--- config.mk ---
export PLATFORM = ihp-sg13g2
export DESIGN_NAME = instr_encoder_loader
export DESIGN_NICKNAME = d
export VERILOG_FILES = /design/src/rtl/mips_isa_pkg.sv /design/src/rtl/instr_encoder_loader_packer.sv /design/src/rtl/instr_encoder_loader.sv
export SDC_FILE = /design/constraint.sdc
export NUM_CORES = 1
export LEC_CHECK = 0
export ABC_AREA = 1
export ABC_CLOCK_PERIOD_IN_PS = 1800
export BUFFER_PORTS_ARGS = -buffer_cell sg13g2_buf_4
export CORE_MARGIN = 20
export CORE_UTILIZATION = 25
export CTS_CLUSTER_DIAMETER = 30
export DETAILED_ROUTE_END_ITERATION = 10
export GPL_TIMING_DRIVEN = 0
export SLEW_MARGIN = 25
export SYNTH_ARGS = -nofsm -noshare
export SYNTH_HDL_FRONTEND = slang
export SYNTH_SLANG_ARGS = --single-unit
export TNS_END_PERCENT = 20
--- constraint.sdc ---
create_clock -name clk -period 1.8 [get_ports clk]
set_input_delay 0.36 -clock clk [delete_from_list [all_inputs] [get_ports clk]]
set_output_delay 0.36 -clock clk [all_outputs]
set_load 0.02 [all_outputs]
--- src/rtl/mips_isa_pkg.sv ---
// Shared MIPS ISA definitions: op classes, opcode/funct constants, field positions
// and the loader state encoding. The control decoder consumes the same opcode constants.
package mips_isa_pkg;

   typedef enum logic [3:0] {
      OPC_RTYPE = 4'd0,
      OPC_LW    = 4'd1,
      OPC_SW    = 4'd2,
      OPC_BEQ   = 4'd3,
      OPC_ADDI  = 4'd4,
      OPC_ANDI  = 4'd5,
      OPC_ORI   = 4'd6,
      OPC_SLTI  = 4'd7,
      OPC_J     = 4'd8
   } op_class_e;

   localparam logic [5:0] OP_RTYPE = 6'b000000;
   localparam logic [5:0] OP_LW    = 6'b100011;
   localparam logic [5:0] OP_SW    = 6'b101011;
   localparam logic [5:0] OP_BEQ   = 6'b000100;
   localparam logic [5:0] OP_ADDI  = 6'b001000;
   localparam logic [5:0] OP_ANDI  = 6'b001100;
   localparam logic [5:0] OP_ORI   = 6'b001101;
   localparam logic [5:0] OP_SLTI  = 6'b001010;
   localparam logic [5:0] OP_J     = 6'b000010;

   localparam logic [5:0] FN_ADD = 6'b100000;
   localparam logic [5:0] FN_SUB = 6'b100010;
   localparam logic [5:0] FN_AND = 6'b100100;
   localparam logic [5:0] FN_OR  = 6'b100101;
   localparam logic [5:0] FN_SLT = 6'b101010;

   localparam int OPCODE_LSB = 26;
   localparam int RS_LSB     = 21;
   localparam int RT_LSB     = 16;
   localparam int RD_LSB     = 11;
   localparam int SHAMT_LSB  = 6;

   typedef struct packed {
      logic [4:0]  rs;
      logic [4:0]  rt;
      logic [4:0]  rd;
      logic [4:0]  shamt;
      logic [5:0]  funct;
      logic [15:0] imm;
      logic [25:0] target;
   } instr_fields_t;

   typedef enum logic [1:0] {
      ST_IDLE = 2'd0,
      ST_LOAD = 2'd1,
      ST_DONE = 2'd2
   } ld_state_e;

   function automatic logic [31:0] itype_word(input logic [5:0] op6, input logic [4:0] rs,
                                              input logic [4:0] rt, input logic [15:0] imm);
      return (32'(op6) << OPCODE_LSB) | (32'(rs) << RS_LSB) | (32'(rt) << RT_LSB) | 32'(imm);
   endfunction

endpackage

--- src/rtl/instr_encoder_loader_packer.sv ---
// instr_field_packer: combinational op class + fields -> 32-bit MIPS word and illegal flag.
module instr_field_packer
   import mips_isa_pkg::*;
(
   input  logic [3:0]    op_i,
   input  instr_fields_t fields_i,
   output logic [31:0]   word_o,
   output logic          illegal_o
);

   always_comb begin
      word_o    = '0;
      illegal_o = 1'b0;
      case (op_i)
         OPC_RTYPE: word_o = (32'(OP_RTYPE) << OPCODE_LSB) | (32'(fields_i.rs) << RS_LSB) |
                             (32'(fields_i.rt) << RT_LSB) | (32'(fields_i.rd) << RD_LSB) |
                             (32'(fields_i.shamt) << SHAMT_LSB) | 32'(fields_i.funct);
         OPC_LW:    word_o = itype_word(OP_LW,   fields_i.rs, fields_i.rt, fields_i.imm);
         OPC_SW:    word_o = itype_word(OP_SW,   fields_i.rs, fields_i.rt, fields_i.imm);
         OPC_BEQ:   word_o = itype_word(OP_BEQ,  fields_i.rs, fields_i.rt, fields_i.imm);
         OPC_ADDI:  word_o = itype_word(OP_ADDI, fields_i.rs, fields_i.rt, fields_i.imm);
         OPC_ANDI:  word_o = itype_word(OP_ANDI, fields_i.rs, fields_i.rt, fields_i.imm);
         OPC_ORI:   word_o = itype_word(OP_ORI,  fields_i.rs, fields_i.rt, fields_i.imm);
         OPC_SLTI:  word_o = itype_word(OP_SLTI, fields_i.rs, fields_i.rt, fields_i.imm);
         OPC_J:     word_o = (32'(OP_J) << OPCODE_LSB) | 32'(fields_i.target);
         default:   illegal_o = 1'b1;
      endcase
   end

endmodule

--- src/rtl/instr_encoder_loader.sv ---
// Boot/test program loader: accepts field bundles, encodes them and writes words to imem
// one cycle after acceptance. Optional running checksum output under INSTR_LOADER_CHECKSUM_EN.
module instr_encoder_loader
   import mips_isa_pkg::*;
#(
   parameter int ADDR_W    = 8,
   parameter int DEPTH     = 256,
   parameter int BASE_ADDR = 0
) (
   input  logic              clk,
   input  logic              reset,
   input  logic              start,
   input  logic              finish,
   input  logic              in_valid,
   output logic              in_ready,
   input  logic [3:0]        in_op,
   input  logic [4:0]        in_rs,
   input  logic [4:0]        in_rt,
   input  logic [4:0]        in_rd,
   input  logic [4:0]        in_shamt,
   input  logic [5:0]        in_funct,
   input  logic [15:0]       in_imm,
   input  logic [25:0]       in_target,
   output logic              imem_we,
   output logic [ADDR_W-1:0] imem_addr,
   output logic [31:0]       imem_wdata,
   output logic              busy,
   output logic              done,
   output logic              err,
`ifdef INSTR_LOADER_CHECKSUM_EN
   output logic [31:0]       checksum,
`endif
   output logic [ADDR_W:0]   count
);

   localparam logic [ADDR_W+1:0] DEPTH_W = (ADDR_W+2)'(DEPTH);
   localparam logic [ADDR_W-1:0] BASE_W  = ADDR_W'(BASE_ADDR);

   ld_state_e         state_q, state_d;
   logic              we_q, we_d;
   logic [ADDR_W-1:0] addr_q, addr_d;
   logic [31:0]       wdata_q, wdata_d;
   logic [ADDR_W:0]   count_q, count_d;
   logic              err_q, err_d;
   logic [ADDR_W+1:0] used;
   logic              new_session;
   instr_fields_t     fields;
   logic [31:0]       pk_word;
   logic              pk_illegal;

   assign fields = {in_rs, in_rt, in_rd, in_shamt, in_funct, in_imm, in_target};

   instr_field_packer u_packer (
      .op_i      (in_op),
      .fields_i  (fields),
      .word_o    (pk_word),
      .illegal_o (pk_illegal)
   );

   // Words already written plus the one in flight; bounds acceptance against DEPTH.
   assign used        = {1'b0, count_q} + (ADDR_W+2)'(we_q);
   assign new_session = start && (state_q != ST_LOAD);

   always_comb begin
      state_d  = state_q;
      we_d     = 1'b0;
      wdata_d  = wdata_q;
      addr_d   = addr_q + ADDR_W'(we_q);
      count_d  = count_q + (ADDR_W+1)'(we_q);
      err_d    = err_q;
      in_ready = 1'b0;
      case (state_q)
         ST_IDLE, ST_DONE: begin
            if (start) begin
               state_d = ST_LOAD;
               addr_d  = BASE_W;
               count_d = '0;
               err_d   = 1'b0;
            end
         end
         ST_LOAD: begin
            in_ready = !finish && (used < DEPTH_W);
            if (finish) begin
               state_d = ST_DONE;
            end else if (in_valid && in_ready) begin
               if (pk_illegal) begin
                  err_d = 1'b1;
               end else begin
                  we_d    = 1'b1;
                  wdata_d = pk_word;
                  if (used + 1'b1 == DEPTH_W) state_d = ST_DONE;
               end
            end
         end
         default: state_d = ST_IDLE;
      endcase
   end

   always_ff @(posedge clk) begin
      if (reset) begin
         state_q <= ST_IDLE;
         we_q    <= 1'b0;
         addr_q  <= BASE_W;
         wdata_q <= '0;
         count_q <= '0;
         err_q   <= 1'b0;
      end else begin
         state_q <= state_d;
         we_q    <= we_d;
         addr_q  <= addr_d;
         wdata_q <= wdata_d;
         count_q <= count_d;
         err_q   <= err_d;
      end
   end

`ifdef INSTR_LOADER_CHECKSUM_EN
   logic [31:0] sum_q, sum_d;

   always_comb begin
      sum_d = sum_q + (we_q ? wdata_q : 32'd0);
      if (new_session) sum_d = '0;
   end

   always_ff @(posedge clk) begin
      if (reset) sum_q <= '0;
      else       sum_q <= sum_d;
   end

   assign checksum = sum_q;
`else
   logic unused_ns;
   assign unused_ns = new_session;
`endif

   assign imem_we    = we_q;
   assign imem_addr  = addr_q;
   assign imem_wdata = wdata_q;
   assign busy       = (state_q == ST_LOAD);
   assign done       = (state_q == ST_DONE);
   assign err        = err_q;
   assign count      = count_q;

endmodule

; ---- Yosys cells after proc, flatten, opt, wreduce, memory -nomap -nowiden
; Cells that the tools add are included.
[classes]
n_mux = 18
n_bitwise = 21
add_sub_neg = 4
n_reduce_logical = 12
magnitude_cmp = 1
n_eq_ne = 18
[ops]
columns = op, n
row1 = 32-bit one-hot mux with 9 select lines, 1
row2 = 32-bit by 16-bit bitwise OR with 32-bit output, 7
row3 = 30-bit by 21-bit bitwise OR with 30-bit output, 4
row4 = 32-bit by 21-bit bitwise OR with 32-bit output, 2
row5 = 32-bit by 11-bit bitwise OR with 32-bit output, 1
row6 = 32-bit by 6-bit bitwise OR with 32-bit output, 1
row7 = 30-bit by 16-bit bitwise OR with 30-bit output, 1
row8 = 29-bit by 21-bit bitwise OR with 29-bit output, 1
row9 = 26-bit by 21-bit bitwise OR with 26-bit output, 1
row10 = 9-bit two-way mux, 2
row11 = 4-bit by 3-bit == test with 1-bit output (second input constant), 4
row12 = 8-bit two-way mux, 2
row13 = 10-bit by 1-bit adder with 10-bit output (second input constant), 1
row14 = 9-bit by 1-bit adder with 10-bit output, 1
row15 = 10-bit by 9-bit == test with 1-bit output (second input constant), 1
row16 = 10-bit by 9-bit less-than comparator with 1-bit output (second input constant), 1
row17 = 2-bit two-way mux, 5
row18 = 9-bit by 1-bit adder with 9-bit output, 1
row19 = 9-bit OR reduction, 1
row20 = 8-bit by 1-bit adder with 8-bit output, 1
row21 = 4-bit by 2-bit == test with 1-bit output (second input constant), 2
row22 = 4-bit AND reduction, 2
row23 = 1-bit two-way mux, 6
row24 = 2-bit != test (second input constant), 3
row25 = 18 further kinds, 22
[word_totals]
regBits = 53
out_inout_bits = 54

; ---- Depth between registers and ports, before layout
; Gate-level depths: netlist of run 1.
[logic_depth]
depth_word = 8
ltp_mapped = 15

; ---- Hierarchy
; A second synthesis of run 1 with hierarchy kept.
[unflattened]
cells_unflattened = 462
hier_area_um2 = 6080.1
[by_module_without_submodules]
columns = module, instances, area_each_um2, cells_per_inst, seq_area_each_um2
row1 = instr_encoder_loader, 1, 4917.0, 322, 2596.4
row2 = instr_field_packer, 1, 1163.0, 140, 0.0

; ---- Least setup slack after synthesis of run 1
; No wires, ideal clock.
[synth_path]
path_kind = reg2reg
from = register we_q (netlist: imem_we)
to = register wdata_q[11] (netlist: imem_wdata[11])
arrival_ns = 1.187
n_path_buf = 2
path_stages_with_launch = 13
path_slack_ns = 0.491
period_less_slack_ns = 1.309
cell_sequence = dfrbpq_1 nand2_2 nor3_2 nand3_1 nor2b_1 nand3_1 nand2b_2 nor3_2 nand2_2 buf_16 buf_16 a21oi_2 nor2_2
[synth_between]
elab_chain_cells = 5
[synth_rtl]
columns = element, line
row1 = from (decl), instr_encoder_loader.sv:40  ; logic we_q, we_d;
row2 = from (signal assigned), instr_encoder_loader.sv:109  ; we_q <= we_d;
row3 = 9-bit by 1-bit adder with 10-bit output, instr_encoder_loader.sv:61  ; assign used = {1'b0, count_q} + (ADDR_W+2)'(we_q);
row4 = 10-bit by 9-bit less-than comparator with 1-bit output, instr_encoder_loader.sv:82  ; in_ready = !finish && (used < DEPTH_W);
row5 = 1-bit logical AND, instr_encoder_loader.sv:82
row6 = 1-bit logical AND, instr_encoder_loader.sv:85  ; end else if (in_valid && in_ready) begin
row7 = 4-bit AND reduction (no line), -
row8 = to (signal assigned), instr_encoder_loader.sv:111  ; wdata_q <= wdata_d;
row9 = to (decl), instr_encoder_loader.sv:42  ; logic [31:0] wdata_q, wdata_d;
; Every way passes these cells.
; A chain may end at the register's enable or synchronous reset.

; ---- Final worst setup path of run 1
[layout_path]
from = register count_q[2] (netlist: count[2])
to = register wdata_q[5] (netlist: imem_wdata[5])
[layout_between]
elab_chain_cells = 5
[layout_rtl]
columns = element, line
row1 = from (decl), instr_encoder_loader.sv:43  ; logic [ADDR_W:0] count_q, count_d;
row2 = from (signal assigned), instr_encoder_loader.sv:112  ; count_q <= count_d;
row3 = 9-bit by 1-bit adder with 10-bit output, instr_encoder_loader.sv:61
row4 = 10-bit by 9-bit less-than comparator with 1-bit output, instr_encoder_loader.sv:82
row5 = 1-bit logical AND, instr_encoder_loader.sv:82
row6 = 1-bit logical AND, instr_encoder_loader.sv:85
row7 = 4-bit AND reduction (no line), -
; Every way passes these cells.

==> reports/summary.txt, run 1 <==
Final wirelength: 14600 um
LEAKAGE: 860 nW
Most frequent cells in the layout: buf_4, nand2_1, tiehi
Vias in the first global route: 3127
I/O Buffers: 128
Detail Route Antenna Nets: 0
Initial DRC Count: 154
Syn_area_per_cell: 15.0 sq um
Setup crit start kind: flip-flop
Via Count: 2927
DRC viols: 0
WL Metal2: 8050 um
Mux cell area share after synthesis: 0
Max Clock Skew: 0.00370 ns
Slew Viols, Final: 0
Die outline width: 186 um
Cell area after synthesis: 0.00536 sq mm
Largest family of logic cells by synthesized area: simple AND/OR/NAND/NOR gates
Number of top-level pins: 131
Largest net degree at the start of global routing: 9
Area Overhead vs Synth: 49.1%
Clock root buffer: buf_8
Sequential cell area: 0.00255 sq mm
Final net count: 645
Fillers: 1360
Crit-path leading delay family: simple AND/OR/NAND/NOR gates
Skew-Pair Late Insertion Delay: 0.18 ns
Initial core utilization: 0.256
Total core area: 0.0210 sq mm
Routed length on Metal4: 336 um
Slowest CP cell: dfrbpq_1
H-tree levels: 3
Routed Metal3 length: 6230 um
Yosys cell types: 28
Synthesized instance count: 358
Worst EP arrival: 1.69 ns
Xor/xnor share of the synthesized area: 0.0108
Critical Path Sink Type: flip-flop
Detailed-router iteration count before antenna repair: 4
Rows: 38
Slew Limit Headroom: 0.857
Die Area: 0.0348 sq mm
Final worst-path cycle share: 0.907
Multi-input logic area: 0.00232 sq mm
Hold_ws: 0.292 ns
CTS sink count: 52
Initial antenna violation count: 0
Finished Cell Area: 0.00799 sq mm
Critical path buffer and inverter count: 5
Yosys warning count: 1
Final Hold Fails: 0
Fmax: 0.612 GHz
Simple-gate share of the synthesized area: 0.281
Max incr delay on CP: 0.21 ns
Most common cell after layout, fill and taps aside: buf_4
Vias per std cell: 5.14
GPL Wtd Cong: 0.597
Status: completed
Reg2Reg Setup Slack: 0.17 ns
Die Y: 186 um
Max-fanout violation count: 0
Register area share after synthesis: 0.475
Final min period: 1.63 ns
Crit-path cells: inv_1 > nor3_2 > nand3_1 > nor2b_1 > nand3_1 > nand2b_2 > nor3_2 > nand2_2 > buf_16 > buf_4 > buf_16 > buf_4 > a21oi_2 > nor2_2
Placed cell area: 0.00770 sq mm
Hold Path Class: reg -> reg
CTS tree: done
Post-synthesis compound-gate area fraction: 0.140
N_diodes: 0
DP HPWL: 12500 um
GRT Resource Usage Total: 0.0576
Worst Path Required: 1.85 ns
GR Overflow Total: 0
Clk buf depth: 2
First-pass GRT wire length: 21900 um
Power Dens Cells: 313 mW/mm^2
N_taps: 0
Worst slew pin tran: 0.358 ns
Setup violations, final: 0
Share of cells above drive strength 1: 0.335
Wire per inst: 25.7 um
Max-cap violations: 0
Crit Path Category: reg -> reg
Clock-pin slew on the worst setup and hold paths: 0.03 ns
CP Max Fanout: 8
Peak supply drop: 0.00340 V
Cts bufs inserted: 9
Seq cells post-synth: 52
-- final cells by class --
| cell class | count | area share |
|---|---|---|
| clock buffer | 9 | 0.0266 |
| inverter | 37 | 0.0254 |
| tie | 53 | 0.0481 |
| clock inverter | 4 | 0.00272 |
| timing repair buffer | 148 | 0.254 |
| multi-input combinational | 251 | 0.290 |
| sequential | 52 | 0.319 |
| buffer | 16 | 0.0350 |
-- what timing repair did --
| item | 4_1_cts | 5_1_grt |
|---|---|---|
| resized for setup | 5 | 3 |
| setup endpoints to repair | 24 | 24 |
| pin swaps | 0 | 1 |
| hold buffers | 0 | 0 |
| setup buffers | 0 | 4 |
-- per-stage QoR --
| stage | setup WS, ns | TNS [ns] | power (mW) | utilization | instances |
|---|---|---|---|---|---|
| after floorplan | 0.491 | 0 | 1.70 | - | 409 |
| after global placement | 0.220 | 0 | 1.83 | 0.362 | 537 |
| after detailed placement | -0.293 | -6.07 | 1.85 | 0.368 | 553 |
| after CTS | 0.00697 | 0 | 2.53 | 0.379 | 566 |
| after global routing | -0.00406 | -0.00406 | 2.60 | 0.381 | 570 |
| final | 0.167 | 0 | 2.50 | 0.381 | 570 |
-- cell families after synthesis --
kind of cell,after synthesis
and+or+nand+nor,181
AOI/OAI and AO/OA,66
DFF,52
buffers and inverters,53
other,2
xor gates and xnor gates,4
-- synth_stat cells (all sizes together) --
library cell   n  area (sq um)
nand2         70           519
tielo          1          7.26
xor2           2          29.0
nand3         17           154
and3           1          12.7
nor2b         12           109
a21oi         35           415
o21ai         13           118
xnor2          2          29.0
buf           16           279
tiehi          1          7.26
inv           37           203
nor2          62           515
nand2b         2          23.6
and2           2          18.1
a22oi         12           130
nand4          2          21.8
dfrbpq        52          2550
nor3          13           132
a221oi         6          87.1
-- layer usage --
layer / share of wire / up-vias / global-route usage
Metal5: 0.00034 / - / 0
Metal2: 0.55 / 1294 / 0.146
Metal4: 0.023 / 2 / 0
Metal3: 0.43 / 49 / 0.0905
Metal1: - / 1582 / -
-- final timing paths --
kind,from,end,depth (start not counted)
setup / recovery,count[2]$_SDFF_PP0_,imem_wdata[5]$_SDFFE_PP0P_,14
hold / removal,imem_wdata[31]$_SDFFE_PP0P_,imem_wdata[31]$_SDFFE_PP0P_,2
setup reg to reg,count[2]$_SDFF_PP0_,imem_wdata[5]$_SDFFE_PP0P_,14
hold reg to reg,imem_wdata[31]$_SDFFE_PP0P_,imem_wdata[31]$_SDFFE_PP0P_,2
-- where the power goes --
group	total (mW)	internal, mW	switching, mW
sequential	1.59	1.58	0.00607
combinational	0.243	0.131	0.111
clock	0.674	0.375	0.298
total	2.50	2.09	0.415
-- registers in the layout, indices dropped and copies added, names as in the netlist --
register,count
imem_addr,8
state_q,2
imem_we,1
imem_wdata,31
count,9
err,1
-- worst min-delay path: stages, from the launching register on --
cell and delay, ns:
dfrbpq_1 0.18, inv_1 0.03, a21oi_1 0.05
Note: power is estimated with default switching activity, not from simulation.
==> run 2, diff against run 1 <==
CORE_ASPECT_RATIO = 0.75   (was not set)
TNS_END_PERCENT = 100   (was 20)
==> reports/summary.txt, run 2 (synthesis results as in run 1) <==
Status: completed
Max Clock Skew: 0.00375 ns
Vias per std cell: 5.01
I/O Buffers: 128
GPL Wtd Cong: 0.600
Crit-path leading delay family: simple AND/OR/NAND/NOR gates
Max-fanout violation count: 0
Hold Crit Depth: 2
Hold_ws: 0.290 ns
Cts bufs inserted: 9
Utilization after layout: 0.391
Critical path buffer and inverter count: 4
Crit Path Category: reg -> reg
Initial core utilization: 0.263
First-pass GRT wire length: 21900 um
Most frequent cells in the layout: buf_4, nand2_1, tiehi
DP HPWL: 12400 um
Initial DRC Count: 69
DRC viols: 0
Worst slew pin tran: 0.308 ns
Total core area: 0.0204 sq mm
Hold Path Class: reg -> reg
Largest net degree at the start of global routing: 9
Design Power: 2.51 mW
Clk buf depth: 2
Power Dens Cells: 315 mW/mm^2
Setup crit start kind: flip-flop
Hold_sp: imem_wdata[6]$_SDFFE_PP0P_
Reg-to-Reg End: imem_wdata[25]$_SDFFE_PP0P_
Number of top-level pins: 131
Routed Metal3 length: 7340 um
Final net count: 642
Rows: 32
Critical Path Sink Type: flip-flop
Unrepaired setup endpoints after global routing: yes
Detail Route Antenna Nets: 0
H-tree levels: 3
CTS tree: done
N_diodes: 0
Max reg flops: 31
Crit-path cells: nand2_2 > nor3_2 > nand3_1 > nor2b_1 > nand3_1 > nand2b_2 > nor3_2 > nand2_2 > buf_16 > buf_4 > buf_16 > buf_4 > a21oi_2 > nor2_2
Slew Viols, Final: 0
CTS sink count: 52
Cell Count Post-Placement: 553
LEAKAGE: 830 nW
Slew Limit Headroom: 0.877
Max incr delay on CP: 0.23 ns
Clock-pin slew on the worst setup and hold paths: 0.03 ns
Worst EP arrival: 1.72 ns
Hold path endpoint: imem_wdata[6]$_SDFFE_PP0P_
Worst Reg-to-Reg Cells: 14
Max-cap violations: 0
Final wirelength: 14500 um
Die outline width: 209 um
Skew-Pair Late Insertion Delay: 0.18 ns
Most common cell after layout, fill and taps aside: buf_4
Die Area: 0.0349 sq mm
Clock root buffer: buf_8
Routed length on Metal4: 28 um
N_taps: 0
Setup TNS: 0 ns
Final Hold Fails: 0
Die Y: 167 um
CP Max Fanout: 8
Reg2Reg Setup Slack: 0.13 ns
RR Startpoint: count[0]$_SDFF_PP0_
Final min period: 1.67 ns
Wire per inst: 25.6 um
Area Overhead vs Synth: 48.6%
WL Metal2: 7160 um
Initial antenna violation count: 0
Fmax: 0.599 GHz
Via Count: 2842
Detailed-router iteration count before antenna repair: 4
Share of cells above drive strength 1: 0.337
Top layer in use: Metal4
Setup violations, final: 0
GRT Resource Usage Total: 0.0562
Worst Path Required: 1.85 ns
GR Overflow Total: 0
Cell Count, Final, Fillers Out: 567
Slowest CP cell: dfrbpq_1
Peak supply drop: 0.00263 V
Final worst-path cycle share: 0.927
Vias in the first global route: 3136
-- run 2: layout make-up --
type | instances | area, sq um
clock inverter | 4 | 21.8
sequential | 52 | 2550
clock buffer | 9 | 212
timing repair buffer | 145 | 2000
tie | 53 | 385
inverter | 37 | 203
buffer | 16 | 279
fill | 1309 | 12400
multi-input combinational | 251 | 2320
-- run 2: how the worst max path moves through the flow --
stage / start / end / slack, ns / cells past startpoint
floorplan: imem_we$_SDFF_PP0_ / imem_wdata[11]$_SDFFE_PP0P_ / 0.49 / 12
finish: count[0]$_SDFF_PP0_ / imem_wdata[25]$_SDFFE_PP0P_ / 0.13 / 14
detailed placement: imem_we$_SDFF_PP0_ / imem_wdata[25]$_SDFFE_PP0P_ / -0.24 / 14
global placement: in_op[1] / imem_wdata[14]$_SDFFE_PP0P_ / 0.22 / 9
global route: count[0]$_SDFF_PP0_ / imem_wdata[20]$_SDFFE_PP0P_ / -0.006 / 14
CTS: count[0]$_SDFF_PP0_ / imem_wdata[25]$_SDFFE_PP0P_ / 0.02 / 14
-- run 2: power by group --
| part | total, mW | internal (mW) | switching [mW] |
|---|---|---|---|
| sequential | 1.59 | 1.58 | 0.00582 |
| clock | 0.679 | 0.375 | 0.303 |
| combinational | 0.243 | 0.131 | 0.112 |
| total | 2.51 | 2.09 | 0.421 |
-- run 2: per-layer routing --
| layer | vias up | track usage |
|---|---|---|
| Metal5 | - | 0 |
| Metal3 | 12 | 0.102 |
| Metal4 | 0 | 0 |
| Metal1 | 1570 | - |
| Metal2 | 1260 | 0.124 |
-- run 2: what timing repair did --
action / CTS / global route
setup buffers: 0 / 1
pin swaps: 0 / 0
resized for setup: 3 / 4
setup endpoints to repair: 16 / 24
hold buffers: 0 / 0
-- run 2: per-stage QoR --
stage | setup WS [ns] | instance area (sq um)
2_1_floorplan | 0.491 | 5730
3_3_place_gp | 0.222 | 7590
3_5_place_dp | -0.237 | 7700
6_report | 0.131 | 7970
4_1_cts | 0.0226 | 7940
5_1_grt | -0.00606 | 7970
-- run 2: worst reg2reg max path: stages, from the launching register on --
cell      delay, ns
dfrbpq_1       0.23
nand2_2        0.09
nor3_2         0.09
nand3_1        0.11
nor2b_1        0.07
nand3_1        0.16
nand2b_2       0.08
nor3_2         0.06
nand2_2        0.10
buf_16         0.11
buf_4          0.12
buf_16         0.09
buf_4          0.13
a21oi_2        0.08
nor2_2         0.04
==> run 3, diff against run 2 <==
SYNTH_HIERARCHICAL = 1   (was not set)
==> reports/summary.txt, run 3 <==
Detailed-router iteration count before antenna repair: 4
Total core area: 0.0238 sq mm
Status: completed
Share of the synthesized area in the top cell type: 0.427
Via Count: 3292
Wire per inst: 24.8 um
Clk buf depth: 2
Fmax: 0.600 GHz
Register area share after synthesis: 0.427
GRT Metal2 Usage: 0.136
Syn_area_per_cell: 13.2 sq um
Top Usage Layer GRT: Metal2
Initial antenna violation count: 0
Critical path buffer and inverter count: 4
GRT Metal4 Usage: 0
Max Clock Skew: 0.00651 ns
Clock root buffer: buf_8
Seq cells post-synth: 53
Slowest CP cell: dfrbpq_1
Max-cap violations: 0
First-pass GRT wire length: 25800 um
Initial DRC Count: 121
Largest net degree at the start of global routing: 9
Die Y: 175 um
Area leader, netlist: dfrbpq_1
Final min period: 1.67 ns
GR Overflow Total: 0
Yosys warning count: 4
Max-fanout violation count: 0
DRC viols: 0
Die outline width: 220 um
Worst Path Required: 1.44 ns
Max incr delay on CP: 0.22 ns
Vias in the first global route: 3607
Synthesized instance count: 462
Skew-Pair Late Insertion Delay: 0.18 ns
DP HPWL: 14300 um
Synth cell count leaders: nand2_1, inv_1, nor2b_1, dfrbpq_1, nor2_1
Peak supply drop: 0.00566 V
Worst slew pin tran: 0.267 ns
Fillers: 1590
Metal3 Use GR: 0.108
H-tree levels: 3
Die Area: 0.0385 sq mm
N_diodes: 0
Final worst setup slack: 0.132 ns
LEAKAGE: 983 nW
Cell Count Post-Placement: 665
Final net count: 759
Final wirelength: 17000 um
Most common cell in the netlist: nand2_1
Cell area after synthesis: 0.00608 sq mm
Most common cell after layout, fill and taps aside: buf_4
Final Hold Fails: 0
Crit-path leading delay family: simple AND/OR/NAND/NOR gates
Most frequent cells in the layout: buf_4, nand2_1, inv_1
Setup crit start kind: flip-flop
Number of top-level pins: 131
Detail Route Antenna Nets: 0
GPL Wtd Cong: 0.568
Top post-synthesis cells by area: dfrbpq_1, nand2_1, nor2b_1
Slew Viols, Final: 0
Initial core utilization: 0.256
Setup violations, final: 0
Crit-path cells: inv_1 > nor3_2 > nand4_1 > nor3_2 > nor3_2 > buf_1 > buf_2 > buf_4
Yosys cell types: 26
Max reg flops: 32
I/O Buffers: 129
Vias per std cell: 4.82
Area Overhead vs Synth: 44.5%
Most numerous cell on the critical path: nor3_2
Slew Limit Headroom: 0.893
CP Max Fanout: 8
Hold Path Class: reg -> reg
Share of cells above drive strength 1: 0.266
Critical Path Sink Type: primary output
Post-synth top flop: dfrbpq_1
Power Dens Cells: 302 mW/mm^2
Crit Path Category: reg -> out
Worst EP arrival: 1.31 ns
Cell Count, Final, Fillers Out: 683
Place WS: -0.218 ns
Rows: 35
Final worst-path cycle share: 0.926
N_taps: 0
CTS tree: done
Cts bufs inserted: 9
GRT Resource Usage Total: 0.0605
CTS sink count: 53
Clock-pin slew on the worst setup and hold paths: 0.03 ns
## run 3: power by group
group	switching (mW)	internal, mW	total, mW
clock	0.312	0.374	0.686
sequential	0.00741	1.62	1.63
combinational	0.158	0.183	0.342
## run 3: tightest hold or removal path, stage by stage (launching register included)
cell	delay, ns
dfrbpq_1	0.18
nand2_1	0.05
a21oi_1	0.06
## run 3: worst paths after layout
check	slack, ns	startpoint	cells after the start	end
max	0.13	count[1]$_SDFF_PP0_	8	in_ready
min	0.31	err$_SDFFE_PP0P_	2	err$_SDFFE_PP0P_
max reg2reg	0.21	count[1]$_SDFF_PP0_	12	imem_wdata[15]$_SDFFE_PP0P_
min reg2reg	0.31	err$_SDFFE_PP0P_	2	err$_SDFFE_PP0P_
## run 3: layout make-up
| class | count | area [sq um] | area share |
|---|---|---|---|
| multi-input combinational | 317 | 2850 | 0.325 |
| sequential | 53 | 2600 | 0.296 |
| timing repair buffer | 157 | 2090 | 0.238 |
| tie | 54 | 392 | 0.0446 |
| inverter | 66 | 361 | 0.0411 |
| buffer | 24 | 263 | 0.0300 |
| clock buffer | 9 | 212 | 0.0242 |
| clock inverter | 3 | 16.3 | 0.00186 |
## run 3: logic make-up (layout without fill, tap and decap cells)
| logic type | count (synthesis) | count (layout) | share of synthesized area |
|---|---|---|---|
| AO/OA/AOI/OAI | 22 | 22 | 0.0337 |
| XOR/XNOR | 5 | 5 | 0.0119 |
| buffers and inverters | 90 | 259 | 0.102 |
| flip-flops | 53 | 53 | 0.427 |
| other | 2 | 54 | 0.00239 |
| AND/OR/NAND/NOR | 290 | 290 | 0.423 |
## run 3: repair_timing
item	in CTS	in global routing
pin swaps	2	1
gates resized for setup	2	8
cloned	0	0
endpoints found under the hold margin	0	0
setup buffers	4	2
endpoints found under the setup margin	9	30
hold buffers	0	0
## run 3: layer usage
layer | routed length [um] | vias to the layer above
Metal1 | - | 1858
Metal2 | 8540 | 1424
Metal3 | 8400 | 10
Metal4 | 27 | 0
Metal5 | 0 | -
## run 3: stage by stage
step           power [mW]  setup TNS (ns)  utilization  hold slack (ns)  instance area [sq um]
6_report             2.66               0        0.370            0.312                   8780
5_1_grt              2.77         -0.0116        0.370            0.309                   8780
4_1_cts              2.68               0        0.368            0.309                   8750
3_5_place_dp         1.99           -4.43        0.357            0.300                   8490
3_3_place_gp         1.97         -0.0385        0.351            0.295                   8330
2_1_floorplan        1.81               0            -            0.335                   6460
